`src/rtl/cic_interpolator.sv`:
```
// Purpose: CIC interpolator. Q low-rate combs, a zero-stuffing upsampler by R and Q integrators.
//          Each out_tick yields one rounded, saturated sample.
// Latency: cic_out/valid_out/overflow/underflow/starve are registered, one cycle after each out_tick.
// Backpressure: a one-entry input buffer, ready_in = ~buf_full. A phase-0 tick that finds the buffer
//               empty inserts a zero and pulses starve.
// Ports: clk, rst_n (async, active-low); int_factor (R: 1,2,4,8,16, others act as 1);
//        valid_in/ready_in/cic_in (low-rate input); out_tick (high-rate strobe);
//        cic_out/valid_out/overflow/underflow/starve (high-rate output and status pulses).
module cic_interpolator #(
    parameter int DATA_WIDTH     = 16,
    parameter int DATA_FRAC      = 15,
    parameter int Q              = 1,
    parameter int N              = 1,
    parameter int MAX_INT_FACTOR = 16
) (
    input  logic                         clk,
    input  logic                         rst_n,
    input  logic [4:0]                   int_factor,
    input  logic                         valid_in,
    output logic                         ready_in,
    input  logic signed [DATA_WIDTH-1:0] cic_in,
    input  logic                         out_tick,
    output logic signed [DATA_WIDTH-1:0] cic_out,
    output logic                         valid_out,
    output logic                         overflow,
    output logic                         underflow,
    output logic                         starve
);

    localparam int LOG_MAX = $clog2(MAX_INT_FACTOR);
    localparam int AW      = DATA_WIDTH + Q * $clog2(N * MAX_INT_FACTOR);
    localparam int PW      = (LOG_MAX > 0) ? LOG_MAX : 1;
    localparam int LW      = (LOG_MAX > 0) ? $clog2(LOG_MAX + 1) : 1;
    localparam int LOG_N   = (N == 2) ? 1 : 0;
    localparam int SW      = 8;

    // Output range limits, expressed in the widened rounding width.
    localparam logic signed [AW:0] OUT_MAX = {{(AW-DATA_WIDTH+2){1'b0}}, {(DATA_WIDTH-1){1'b1}}};
    localparam logic signed [AW:0] OUT_MIN = {{(AW-DATA_WIDTH+2){1'b1}}, {(DATA_WIDTH-1){1'b0}}};

    // Elaboration-time sanity checks on the parameter set.
    if (Q < 1 || Q > 4) begin : g_bad_q
        $error("cic_interpolator: Q must be 1..4");
    end
    if (N < 1 || N > 2) begin : g_bad_n
        $error("cic_interpolator: N must be 1 or 2");
    end
    if (DATA_FRAC >= DATA_WIDTH) begin : g_bad_frac
        $error("cic_interpolator: DATA_FRAC must be below DATA_WIDTH");
    end

    // The factor is held as log2(R). Any value that is not a supported power of two maps to 0 (R = 1).
    function automatic logic [LW-1:0] decode_factor(input logic [4:0] f);
        logic [LW-1:0] r;
        r = '0;
        for (int k = 0; k <= LOG_MAX && k < 5; k++) begin
            if (f == 5'(1 << k)) r = LW'(k);
        end
        return r;
    endfunction

    logic                         buf_full;
    logic signed [DATA_WIDTH-1:0] buf_dat;
    logic [PW-1:0]                ph;
    logic [PW-1:0]                ph_last;
    logic [PW-1:0]                ph_nxt;
    logic [LW-1:0]                lr_q;
    logic [LW-1:0]                lr_eff;
    logic                         phase0;
    logic                         load;
    logic                         consume;

    logic signed [AW-1:0] dly       [0:Q-1][0:N-1];
    logic signed [AW-1:0] comb_in   [0:Q-1];
    logic signed [AW-1:0] comb_out;
    logic signed [AW-1:0] upsample;
    logic signed [AW-1:0] integ     [0:Q-1];
    logic signed [AW-1:0] integ_nxt [0:Q-1];

    logic [SW-1:0]                shift_amt;
    logic signed [AW:0]           rounded;
    logic signed [AW:0]           scaled;
    logic                         sat_hi;
    logic                         sat_lo;
    logic signed [DATA_WIDTH-1:0] sat_val;

    assign ready_in = ~buf_full;
    assign load     = valid_in & ~buf_full;
    assign phase0   = out_tick & (ph == '0);
    assign consume  = phase0 & buf_full;

    // A new factor is taken only at a frame start. The tick that opens the frame already uses it,
    // both for the frame length and for the output scaling.
    assign lr_eff   = (ph == '0) ? decode_factor(int_factor) : lr_q;
    assign ph_last  = PW'((1 << lr_eff) - 1);
    assign ph_nxt   = (ph == ph_last) ? '0 : ph + PW'(1);

    // Comb cascade. x is the buffered sample, or zero when the buffer is starved.
    always_comb begin : p_comb
        logic signed [AW-1:0] run;
        run = buf_full ? {{(AW-DATA_WIDTH){buf_dat[DATA_WIDTH-1]}}, buf_dat} : '0;
        for (int k = 0; k < Q; k++) begin
            comb_in[k] = run;
            run        = run - dly[k][N-1];
        end
        comb_out = run;
    end

    assign upsample = phase0 ? comb_out : '0;

    // Integrator cascade. Each stage sees the freshly updated value of the stage before it, so the
    // output of a tick already includes that tick's input.
    always_comb begin : p_integ
        logic signed [AW-1:0] run;
        run = upsample;
        for (int k = 0; k < Q; k++) begin
            run          = integ[k] + run;
            integ_nxt[k] = run;
        end
    end

    // Gain (R*N)^Q / R is removed by a shift, with round-half-up. Rounding is done one bit wider
    // so that the rounding constant cannot wrap the accumulator.
    always_comb begin : p_scale
        shift_amt = SW'((Q - 1) * int'(lr_eff) + Q * LOG_N);
        rounded   = {integ_nxt[Q-1][AW-1], integ_nxt[Q-1]};
        if (shift_amt != '0) begin
            rounded = rounded + ((AW+1)'(1) << (shift_amt - SW'(1)));
        end
        scaled  = rounded >>> shift_amt;
        sat_hi  = (scaled > OUT_MAX);
        sat_lo  = (scaled < OUT_MIN);
        sat_val = scaled[DATA_WIDTH-1:0];
        if (sat_hi) sat_val = {1'b0, {(DATA_WIDTH-1){1'b1}}};
        if (sat_lo) sat_val = {1'b1, {(DATA_WIDTH-1){1'b0}}};
    end

    always_ff @(posedge clk or negedge rst_n) begin
        if (!rst_n) begin
            buf_full  <= 1'b0;
            buf_dat   <= '0;
            ph        <= '0;
            lr_q      <= '0;
            cic_out   <= '0;
            valid_out <= 1'b0;
            overflow  <= 1'b0;
            underflow <= 1'b0;
            starve    <= 1'b0;
            for (int k = 0; k < Q; k++) begin
                integ[k] <= '0;
                for (int j = 0; j < N; j++) dly[k][j] <= '0;
            end
        end else begin
            // Load and consume together: the comb reads the old entry, and the new one stays.
            if (load) buf_dat <= cic_in;
            buf_full  <= load | (buf_full & ~consume);

            valid_out <= out_tick;
            starve    <= phase0 & ~buf_full;
            overflow  <= out_tick & sat_hi;
            underflow <= out_tick & sat_lo;

            if (out_tick) begin
                ph      <= ph_nxt;
                lr_q    <= lr_eff;
                cic_out <= sat_val;
                for (int k = 0; k < Q; k++) integ[k] <= integ_nxt[k];
            end

            if (phase0) begin
                for (int k = 0; k < Q; k++) begin
                    dly[k][0] <= comb_in[k];
                    for (int j = 1; j < N; j++) dly[k][j] <= dly[k][j-1];
                end
            end
        end
    end

endmodule
```
`config.mk`:
```
export PLATFORM = asap7
export DESIGN_NAME = cic_interpolator
export DESIGN_NICKNAME = d
export VERILOG_FILES = /design/src/rtl/cic_interpolator.sv
export SDC_FILE = /design/constraint.sdc
export NUM_CORES = 1
export LEC_CHECK = 0
export BUFFER_PORTS_ARGS = -buffer_cell BUFx2_ASAP7_75t_R
export CORE_MARGIN = 1
export CORE_UTILIZATION = 43
export CORNER = BC
export CTS_BUF_LIST = BUFx16f_ASAP7_75t_R
export DETAILED_ROUTE_END_ITERATION = 10
export GPL_TIMING_DRIVEN = 1
export SLEW_MARGIN = 5
export SYNTH_ARGS = -nofsm -noshare
export SYNTH_HDL_FRONTEND = slang
export SYNTH_SLANG_ARGS = --single-unit
```
`constraint.sdc`:
```
# times in ps, capacitances in fF
create_clock -name clk -period 1470 [get_ports clk]
set_clock_uncertainty 20 [all_clocks]
set_input_delay 0 -clock clk [delete_from_list [all_inputs] [get_ports clk]]
set_output_delay 0 -clock clk [all_outputs]
set_load 1 [all_outputs]
```
==> summary.md, run 1 <==
| Metric | Value |
|---|---|
| Outcome | complete, but fails checks |
| Violated checks | hold timing |
| H-tree levels | 3 |
| Pint | around 0.39 mW |
| Nature of the critical path endpoint | flop |
| Final wirelength | roughly 2100 um |
| Unrepaired setup endpoints after global routing | no |
| YS warnings | 1 |
| Maximum VDD drop | around 1.5 mV |
| Total Neg Setup Slack | 0 ps |
| P&R area growth vs syn | 16.2% |
| First-pass GRT wire length | ~3500 um |
| Fillers | between 1000 and 1500 |
| Pwr Density | roughly 6000 mW/mm^2 |
| Max Cap Viol | 0 |
| Sequential area share after synthesis | about 29% |
| WL per Instance | roughly 1.9 um |
| Io pins | 46 |
| Hold_ws | -0.477 ps |
| CP startpoint kind | flop |
| DP HPWL | roughly 1500 um |
| Vias | between 7000 and 8000 |
| Syn Inst Count | roughly 800 |
| Total CTS buffers | 9 |
| Nets | about 1000 |
| DRT iter0 DRCs | 164 |
| Top FF cell, synth | DFFASRHQNx1 |
| Critical Path Fanout Max | 28 |
| Max-slew violation count | 0 |
| Clock slew at reported path FFs | slightly above 10 ps |
| Yosys reg bits | 79 |
| Worst reg-to-reg setup slack | approximately 800 ps |
| Max Clock Freq | between 1500 and 2000 MHz |
| Global Route Usage Sum | under 10% |
| Post-cts sizing count | 0 |
| Root Driver | BUFx16f |
| Starting density of the core | a little over two fifths |
| CTS tree | built |
| TritonCTS Sinks | about 80 |
| Final min period | between 600 and 700 ps |
| Leading area contributor after synthesis | DFFASRHQNx1 |
| First-pass detailed-route iteration total | 4 |
| Grt ovf | 0 |
| Number of global-route vias before repair | a little over 7000 |
| Sw frac | a little under half |
| Synthesized cell area | ~100 um^2 |
| WP data arrival | ~670 ps |
| Largest net degree at the start of global routing | 65 |
| Leak Pwr | between 60 and 70 nW |
| Worst Path Required | approximately 1500 ps |
| Crit path kind | reg -> reg |
| Net Sw Power | roughly 0.33 mW |
| Antenna cells | 0 |
| Comb power frac | a little under two thirds |
| Final Cycle Share | a little under half |
| Core Area | approximately 240 um^2 |
| Final ANT Viol Nets | 0 |
| Fin. Hold Viols | 3 |
| Final GP Congestion | 0.583 |
| Leading post-synthesis cells by cell area | DFFASRHQNx1, AO21x1, NOR2x1 |
| Most frequent cells in the layout | BUFx2, AO21x1, NOR2x1, DFFASRHQNx1, TIEHIx1 |
| Via/cell ratio | about 7.0 |
| Setup violators final | 0 |
| Worst slew margin | between 30% and 40% |
| Chip width | ~18 um |
| Avg Inst Size Synth | approximately 0.13 um^2 |
| Std-Cell Rows | 57 |
| Clk Latency, worst-skew pair | slightly below 40 ps |
| Setup Fix Bufs, Post-CTS | 0 |
| Fraction of layout instances using a drive strength above 1 | around two fifths |
| Post-synth ARST share | 100% |
| HP Class | in -> async |
| DRC Markers | 0 |
| Commonest non-fill, non-tap cell in the layout | BUFx2 |
| Clk pwr share | approximately an eighth |
| Yosys top cell area share | between 20% and 30% |
| Full die area | roughly 310 um^2 |
| Die height | 17.6 um |
| I/O Buffers | 45 |
| Seq pwr share | roughly a quarter |
| Slew @ Worst Pin | about 200 ps |
| Count of different cell masters after synthesis | 52 |
| Clock buffer depth | 2 |
Yosys cell counts, types with 2 or more instances:
cell type	n
AO21x1	97
BUFx4f	3
AO221x1	7
XNOR2x2	37
NOR2x1	88
MAJx2	14
XNOR2x1	2
AOI211x1	3
OR4x1	14
AO21x2	2
NAND2x2	2
OAI21x1	17
AO32x1	2
XOR2x2	10
OR2x2	14
OR5x1	6
FAx1	4
AND5x1	3
OA21x2	24
AOI21x1	14
AND2x2	37
AND4x1	12
NAND3x1	7
INVx1	71
AND3x1	41
BUFx2	25
AOI221x1	2
OR3x1	30
BUFx12f	2
OA22x2	18
AO22x1	4
OA221x2	2
AO31x2	5
AOI22x1	4
NOR2x2	7
BUFx3	6
DFFASRHQNx1	79
OA211x2	16
NAND2x1	25
INVx2	4
AO211x2	16
NOR3x1	4
BUFx6f	6
AND4x2	2
registers in the layout (all words and copies together) (netlist names):
name and count:
overflow 1, lr_q 3, valid_out 1, underflow 1, starve 1, dly 16
buf_full 1, cic_out 16, ph 4, integ 19, buf_dat 16
layer usage:
layer | wire [um] | part of all wire [%] | GRT usage (%) | up-vias
M7 | 0 | 0 | 0 | -
M6 | 0 | 0 | 0 | 0
M5 | 32 | 1.5 | 1.65 | 0
M4 | 147 | 6.9 | 1.60 | 29
M3 | 1010 | 47 | 16.5 | 322
M2 | 948 | 44 | 22.3 | 4387
M1 | - | - | - | 3095
final timing paths:
check,startpoint,endpoint,cells after the start
worst max-delay path,buf_full$_DFF_PN0_,cic_out[7]$_DFFE_PN0P_,20
worst min-delay path,rst_n,starve$_DFF_PN0_,5
worst max register to register,buf_full$_DFF_PN0_,cic_out[7]$_DFFE_PN0P_,20
worst min register to register,cic_out[1]$_DFFE_PN0P_,cic_out[1]$_DFFE_PN0P_,2
max in group asynchronous,rst_n,integ[5]$_DFFE_PN0P_,5
min in group clk,cic_in[10],buf_dat[10]$_DFFE_PN0P_,6
critical path, cell delays in order, from the launching register on:
cell and delay (ps):
DFFASRHQNx1 83, BUFx3 51, INVx2 41, OA21x2 31, AO32x1 35, OAI21x1 21, AND2x2 22, OAI21x1 8
MAJx2 22, MAJx2 19, INVx1 8, FAx1 56, AND3x1 26, XNOR2x2 25, AND2x2 21, AND4x1 28
AND3x1 22, OR4x1 15, AND3x1 25, AO21x2 32, OA22x2 26
power by group through the flow:
| stage | combinational, mW | clock [mW] | sequential (mW) |
|---|---|---|---|
| after global placement | 0.442 | 0 | 0.174 |
| final | 0.460 | 0.0931 | 0.172 |
| after global routing | 0.480 | 0.0968 | 0.176 |
| after detailed placement | 0.443 | 0 | 0.173 |
| after CTS | 0.459 | 0.0942 | 0.172 |
| after floorplan | 0.435 | 0 | 0.146 |
cell type report:
class / instances / area, um^2 / area share, %
Clock buffer: 9 / 2.89 / 2.38
Clock inverter: 7 / 0.423 / 0.348
Inverter: 75 / 3.34 / 2.75
Multi-Input combinational cell: 599 / 67.1 / 55.3
Sequential cell: 79 / 29.9 / 24.7
Tap cell: 114 / 3.32 / 2.74
Tie cell: 79 / 3.46 / 2.84
Timing Repair Buffer: 150 / 11.0 / 9.04
logic make-up after synthesis:
family                   share of synthesized area [%]
flip-flops                                        28.6
XOR/XNOR                                          7.71
AO/OA/AOI/OAI                                     27.3
buffers and inverters                             7.11
adder cells (fa/ha/maj)                           2.54
AND/OR/NAND/NOR                                   26.6
other                                           0.0418
stage by stage:
stage                     setup WS (ps)  utilization (%)  cells  power, mW  area, um^2
after floorplan                     918                -    874      0.581         108
after global placement              815             46.3    994      0.616         111
after detailed placement            809             46.3    994      0.617         111
after CTS                           804             50.7   1111      0.726         121
after global routing                784             50.8   1112      0.753         121
final                               805             50.8   1112      0.726         121
what timing repair did:
item / in CTS / in global routing
hold buffers: 101 / 1
hold endpoints to repair: 58 / 1
setup endpoints to repair: 0 / 0
Note: power is estimated with default switching activity, not from simulation.
==> inputs of run 2 (changes only) <==
==> constraint.sdc (replaced) <==
# times in ps, capacitances in fF
create_clock -name clk -period 550 [get_ports clk]
set_clock_uncertainty 20 [all_clocks]
set_input_delay 0 -clock clk [delete_from_list [all_inputs] [get_ports clk]]
set_output_delay 0 -clock clk [all_outputs]
set_load 1 [all_outputs]
==> summary.md, run 2 (synthesis results as in run 1) <==
| Metric | Value |
|---|---|
| CTS tree | built |
| Root Driver | BUFx16f |
| Outcome | complete, no violations |
| Die height | 17.6 um (unchanged) |
| Vias | 7831 (-0.026%) |
| Placed cell area | 114 um^2 (+2.7%) |
| Clk Latency, worst-skew pair | 39 ps (about the same) |
| Grt ovf | 0 (unchanged) |
| Global Route Usage Sum | 8.48% (-0.11 points) |
| Largest net degree at the start of global routing | 69 (+6.2%) |
| Final core utilization | 52.2% (+1.5 points) |
| Full die area | 310 um^2 (unchanged) |
| Critical Path Fanout Max | 22 (-21%) |
| Std-Cell Rows | 57 (unchanged) |
| Maximum VDD drop | 4.97 mV (+240%) |
| First-pass detailed-route iteration total | 4 (unchanged) |
| Clock slew at reported path FFs | 11 ps (about the same) |
| Crit path kind | reg -> reg |
| Final ANT Viol Nets | 0 (unchanged) |
| Most frequent cells in the layout | BUFx2, AO21x1, NOR2x1, DFFASRHQNx1, TIEHIx1 |
| H-tree levels | 3 (unchanged) |
| Top reg by flops | integ |
| Final wirelength | 2130 um (-0.42%) |
| Fraction of layout instances using a drive strength above 1 | 40.4% (+2.3 points) |
| Io pins | 46 (unchanged) |
| Worst Path Required | 553 ps (-919 ps) |
| P&R area growth vs syn | 19.6% |
| Max Clock Freq | 1870 MHz (+24%) |
| Max-slew violation count | 0 (unchanged) |
| WP data arrival | 538 ps (-129 ps) |
| DP HPWL | 1540 um (+0.41%) |
| Antenna cells | 0 (unchanged) |
| I/O Buffers | 45 (unchanged) |
| Largest register FFs | 19 (unchanged) |
| Pwr Density | 16200 mW/mm^2 (+170%) |
| Slowest CP cell | DFFASRHQNx1 |
| Layout Cells excl Fill | 1148 (+3.2%) |
| First-pass GRT wire length | 3430 um (-1.4%) |
| Dpl cells | 1025 (+3.1%) |
| Fin. Hold Viols | 0 (-3) |
| TritonCTS Sinks | 79 (unchanged) |
| Via/cell ratio | 6.82 (-3.2%) |
| Setup violators final | 0 (unchanged) |
| Worst slew margin | 48.7% (+11 points) |
| Overall power | 2.02 mW (+180%) |
| WL per Instance | 1.85 um (-3.5%) |
| DRC Markers | 0 (unchanged) |
| Nature of the critical path endpoint | flop |
| Total Neg Setup Slack | 0 ps (unchanged) |
| Final min period | 535 ps (-131 ps) |
| Nets | 1058 (+3.5%) |
| Clock buffer depth | 2 (unchanged) |
| Leak Pwr | 73.6 nW (+5.2%) |
| Unrepaired setup endpoints after global routing | no |
| Commonest non-fill, non-tap cell in the layout | BUFx2 |
| Max Cap Viol | 0 (unchanged) |
| Crit path cell chain | BUFx6f > NOR2x2 > XOR2x1 > AND2x2 > AND4x2 > OAI21x1 > AND2x2 > OAI21x1 > MAJx2 > MAJx2 > INVx1 > FAx1 > AND3x1 > XNOR2x2 > AND2x4 > AND4x1 > AND3x1 > OR4x1 > AND4x1 > OA21x2 > OA22x2 |
| Chip width | 17.6 um (unchanged) |
| CP startpoint kind | flop |
| Final Cycle Share | 97.3% (+52 points) |
| Final GP Congestion | 0.566 (-2.8%) |
| Largest stage delay, worst path | 45 ps (-38 ps) |
| DRT iter0 DRCs | 191 (+16%) |
| Final Cell Area | 125 um^2 (+2.9%) |
| Number of global-route vias before repair | 7051 (-0.071%) |
| Starting density of the core | 43.7% (unchanged) |
| Slew @ Worst Pin | 164 ps (-34.6 ps) |
| Total CTS buffers | 9 (unchanged) |
| Core Area | 239 um^2 (unchanged) |
| HP Class | in -> async |
-- run 2: cell types whose count changed in the layout (fill, tap and decap cells not counted), moves of 2 or more --
cell | previous run | this run
BUFx2 | 147 | 149
BUFx3 | 3 | 32
BUFx6f | 0 | 3
INVx2 | 8 | 5
INVx4 | 0 | 4
-- run 2: final timing paths --
path                                         from  slack (ps)                      to  depth (start not counted)
setup / recovery               buf_full$_DFF_PN0_          15  cic_out[7]$_DFFE_PN0P_                         21
hold / removal                              rst_n         0.8     dly[12]$_DFFE_PN0P_                          5
setup reg to reg               buf_full$_DFF_PN0_          15  cic_out[7]$_DFFE_PN0P_                         21
hold reg to reg            cic_out[0]$_DFFE_PN0P_          30  cic_out[0]$_DFFE_PN0P_                          2
max in group asynchronous                   rst_n         460  cic_out[8]$_DFFE_PN0P_                          5
min in group clk                         out_tick           4      dly[2]$_DFFE_PN0P_                          5
-- run 2: where the power goes --
group          switching [mW]  internal [mW]
Clock                   0.103          0.155
Combinational           0.686          0.660
Sequential              0.116          0.302
Total                   0.905           1.12
-- run 2: critical path: cells and delay by family, from the launching register on --
kind	cells	cell delay, ps
AND/OR/NAND/NOR	10	217
flip-flops	1	45
AO/OA/AOI/OAI	4	65
adder cells (fa/ha/maj)	3	78
XOR/XNOR	2	48
buffers and inverters	2	34
-- run 2: metal layers --
| layer | GRT usage, % | wire, um |
|---|---|---|
| M2 | 21.7 | 940 |
| M3 | 16.6 | 1020 |
| M4 | 1.88 | 138 |
| M5 | 1.32 | 25 |
| M6 | 0 | 0 |
| M7 | 0 | 0 |
-- run 2: cell type report --
class / count / area [um^2]
fill: 1271 / 114
multi-input combinational: 601 / 67.4
sequential: 79 / 29.9
timing repair buffer: 184 / 14.1
tie: 79 / 3.46
inverter: 75 / 3.34
tap: 114 / 3.32
clock buffer: 9 / 2.89
clock inverter: 7 / 0.583
-- run 2: through the flow --
| stage | setup WS, ps | hold slack, ps |
|---|---|---|
| floorplan | 0.0772 | -36.9 |
| global placement | 13.7 | -5.33 |
| detailed placement | 9.37 | -5.10 |
| CTS | 4.31 | 0.223 |
| global route | 1.34 | 4.15 |
| finish | 15.1 | 0.782 |
-- run 2: repair_timing --
item                                    in CTS  in global routing
endpoints found under the setup margin       0                 16
hold buffers                               104                  0
resized for setup                            0                  1
setup buffers                                0                  1
hold endpoints to repair                    63                  0
==> inputs of run 3 (changes only) <==
--- a/config.mk
+++ b/config.mk
@@ -7,11 +7,12 @@
 export LEC_CHECK = 0
 export BUFFER_PORTS_ARGS = -buffer_cell BUFx2_ASAP7_75t_R
 export CORE_MARGIN = 1
-export CORE_UTILIZATION = 43
+export CORE_UTILIZATION = 55
 export CORNER = BC
 export CTS_BUF_LIST = BUFx16f_ASAP7_75t_R
 export DETAILED_ROUTE_END_ITERATION = 10
 export GPL_TIMING_DRIVEN = 1
+export PLACE_DENSITY = 0.78
 export SLEW_MARGIN = 5
 export SYNTH_ARGS = -nofsm -noshare
 export SYNTH_HDL_FRONTEND = slang
==> summary.md, run 3 (synthesis results as in run 1) <==
| Metric | Value |
|---|---|
| Outcome | complete, but fails checks |
| Violated checks | hold timing |
| Chip width | 15.8 um (-10%) |
| Final GP Congestion | 0.598 (+5.6%) |
| Die height | 15.8 um (-10%) |
| DRT iter0 DRCs | 211 (+10%) |
| Top reg by flops | integ |
| Pre-CTS WS | 4.48 ps (-4.89 ps) |
| Slowest CP cell | DFFASRHQNx1 |
| Seq pwr share | 20.5% (-0.2 points) |
| Full die area | 249 um^2 (-19%) |
| Final ANT Viol Nets | 0 (unchanged) |
| Max Clock Freq | 1870 MHz (about the same) |
| First-pass GRT wire length | 3380 um (-1.4%) |
| Vias | 8174 (+4.4%) |
| Fin. Hold Viols | 4 (+4) |
| DP HPWL | 1480 um (-3.8%) |
| WL M3 | 1070 um (+4.9%) |
| Comb power frac | 67.1% (+0.6 points) |
| DRT M2 WL | 802 um (-15%) |
| WP data arrival | 537 ps (about the same) |
| Final min period | 535 ps (-0.233 ps) |
| Worst Path Required | 553 ps (about the same) |
| Crit path cell chain | BUFx10 > NOR2x2 > XOR2x1 > AND2x2 > AND4x2 > OAI21x1 > AND2x2 > OAI21x1 > MAJx2 > MAJx2 > INVx1 > FAx1 > AND3x1 > XNOR2x2 > AND2x4 > AND4x1 > AND3x1 > OR4x1 > AND4x2 > OA21x2 > OA22x2 |
| Setup violators final | 0 (unchanged) |
| Critical Path Fanout Max | 12 (-45%) |
| Commonest non-fill, non-tap cell in the layout | BUFx2 |
| Final Cell Area | 125 um^2 (-0.22%) |
| Setup WS post-layout | 15.3 ps (+0.233 ps) |
| Clk Latency, worst-skew pair | 39 ps (about the same) |
| Layout Cells excl Fill | 1136 (-1.0%) |
| WL per Instance | 1.86 um (+0.25%) |
| Io pins | 46 (unchanged) |
| Grt ovf | 0 (unchanged) |
| Clock buffer depth | 2 (unchanged) |
| Most frequent cells in the layout | BUFx2, AO21x1, NOR2x1, DFFASRHQNx1, TIEHIx1 |
| Routed M4 length | 204 um (+48%) |
| HP Class | in -> async |
| Maximum VDD drop | 4.90 mV (-1.4%) |
| Multi-input logic area | 67.4 um^2 (about the same) |
| Total Neg Setup Slack | 0 ps (unchanged) |
| Leak Pwr | 73.6 nW (about the same) |
| CTS tree | built |
| Sw frac | 44.7% (-0.058 points) |
| Final Cycle Share | 97.2% (about the same) |
| Largest register FFs | 19 (unchanged) |
| Unrepaired setup endpoints after global routing | no |
| Largest stage delay, worst path | 46 ps (about the same) |
| Clock slew at reported path FFs | 12 ps (about the same) |
| H-tree levels | 3 (unchanged) |
| Cell family contributing the most delay on the critical path | simple AND/OR/NAND/NOR gates |
| I/O Buffers | 45 (unchanged) |
| Crit path kind | reg -> reg |
| Root Driver | BUFx16f |
| Fillers | 972 (-24%) |
| Pwr Density | 16200 mW/mm^2 (+0.39%) |
| Global Route Usage Sum | 10.3% (+1.9 points) |
| Max Cap Viol | 0 (unchanged) |
| Overall power | 2.03 mW (+0.16%) |
| Fraction of layout instances using a drive strength above 1 | 40.4% (about the same) |
| Storage element area | 29.9 um^2 (unchanged) |
| Slew @ Worst Pin | 163 ps (-1.24 ps) |
| Clk pwr share | 12.4% (-0.4 points) |
| Net Sw Power | 0.906 mW (about the same) |
| Final core utilization | 67.4% (+15 points) |
| Hold_ws | -7.33 ps (-8.11 ps) |
| WP buf/inv | 2 (unchanged) |
| Number of global-route vias before repair | 7125 (+1.0%) |
| Antenna cells | 0 (unchanged) |
| Starting density of the core | 56.5% (+13 points) |
| Nature of the critical path endpoint | flop |
| CP startpoint kind | flop |
| TritonCTS Sinks | 79 (unchanged) |
| DRC Markers | 0 (unchanged) |
| Std-Cell Rows | 50 (-12%) |
| Pint | 1.12 mW (+0.27%) |
| Final wirelength | 2110 um (-0.80%) |
| Placed cell area | 113 um^2 (-0.64%) |
| Dpl cells | 1008 (-1.7%) |
| P&R area growth vs syn | 19.3% |
| Nets | 1060 (+0.19%) |
| Max-slew violation count | 0 (unchanged) |
| First-pass detailed-route iteration total | 4 (unchanged) |
| Total CTS buffers | 9 (unchanged) |
| Worst slew margin | 49.1% (+0.39 points) |
| Via/cell ratio | 7.20 (+5.5%) |
| Core Area | 185 um^2 (-23%) |
| Largest net degree at the start of global routing | 61 (-12%) |
## run 3: cell count changes in the layout (fill, tap and decap cells not counted), sizes merged
cell  change
BUF       +2
## run 3: worst paths after layout
kind                                         from                      to  slack [ps]  cells after the start
setup reg to reg               buf_full$_DFF_PN0_  cic_out[9]$_DFFE_PN0P_          15                     21
hold / removal                              rst_n      dly[2]$_DFFE_PN0P_          -7                      5
setup / recovery               buf_full$_DFF_PN0_  cic_out[9]$_DFFE_PN0P_          15                     21
min in group clk                         out_tick     valid_out$_DFF_PN0_           3                      5
max in group asynchronous                   rst_n   integ[13]$_DFFE_PN0P_         461                      5
hold reg to reg            cic_out[1]$_DFFE_PN0P_  cic_out[1]$_DFFE_PN0P_          31                      2
## run 3: power groups by stage
stage | combinational [mW] | clock (mW) | sequential [mW]
5_1_grt | 1.41 | 0.262 | 0.421
6_report | 1.36 | 0.251 | 0.415
2_1_floorplan | 1.16 | 0 | 0.390
4_1_cts | 1.33 | 0.254 | 0.413
3_3_place_gp | 1.28 | 0 | 0.414
3_5_place_dp | 1.29 | 0 | 0.415
## run 3: area by class of cell
class,instances,area share [%]
multi-input combinational,601,54.0
sequential,79,24.0
timing repair buffer,186,11.5
tie,79,2.77
inverter,75,2.68
tap,100,2.34
clock buffer,9,2.31
clock inverter,7,0.409
## run 3: tightest hold or removal path, stage by stage
cell	delay, ps
BUFx2	10
BUFx2	11
BUFx2	11
BUFx2	13
BUFx3	33
## run 3: metal layers
metal  track usage, %  share of wire, %
M7                  0                 0
M6                  0                 0
M5               2.03               1.4
M4               2.00               9.7
M3               21.2                51
M2               25.0                38
## run 3: repair_timing
item                                   4_1_cts  5_1_grt
gates resized for setup                      1        2
gates cloned                                 1        2
pin swaps                                    0        2
hold buffers                               104        0
endpoints found under the hold margin       58        0
setup buffers                                0        5
setup endpoints to repair                    9       16
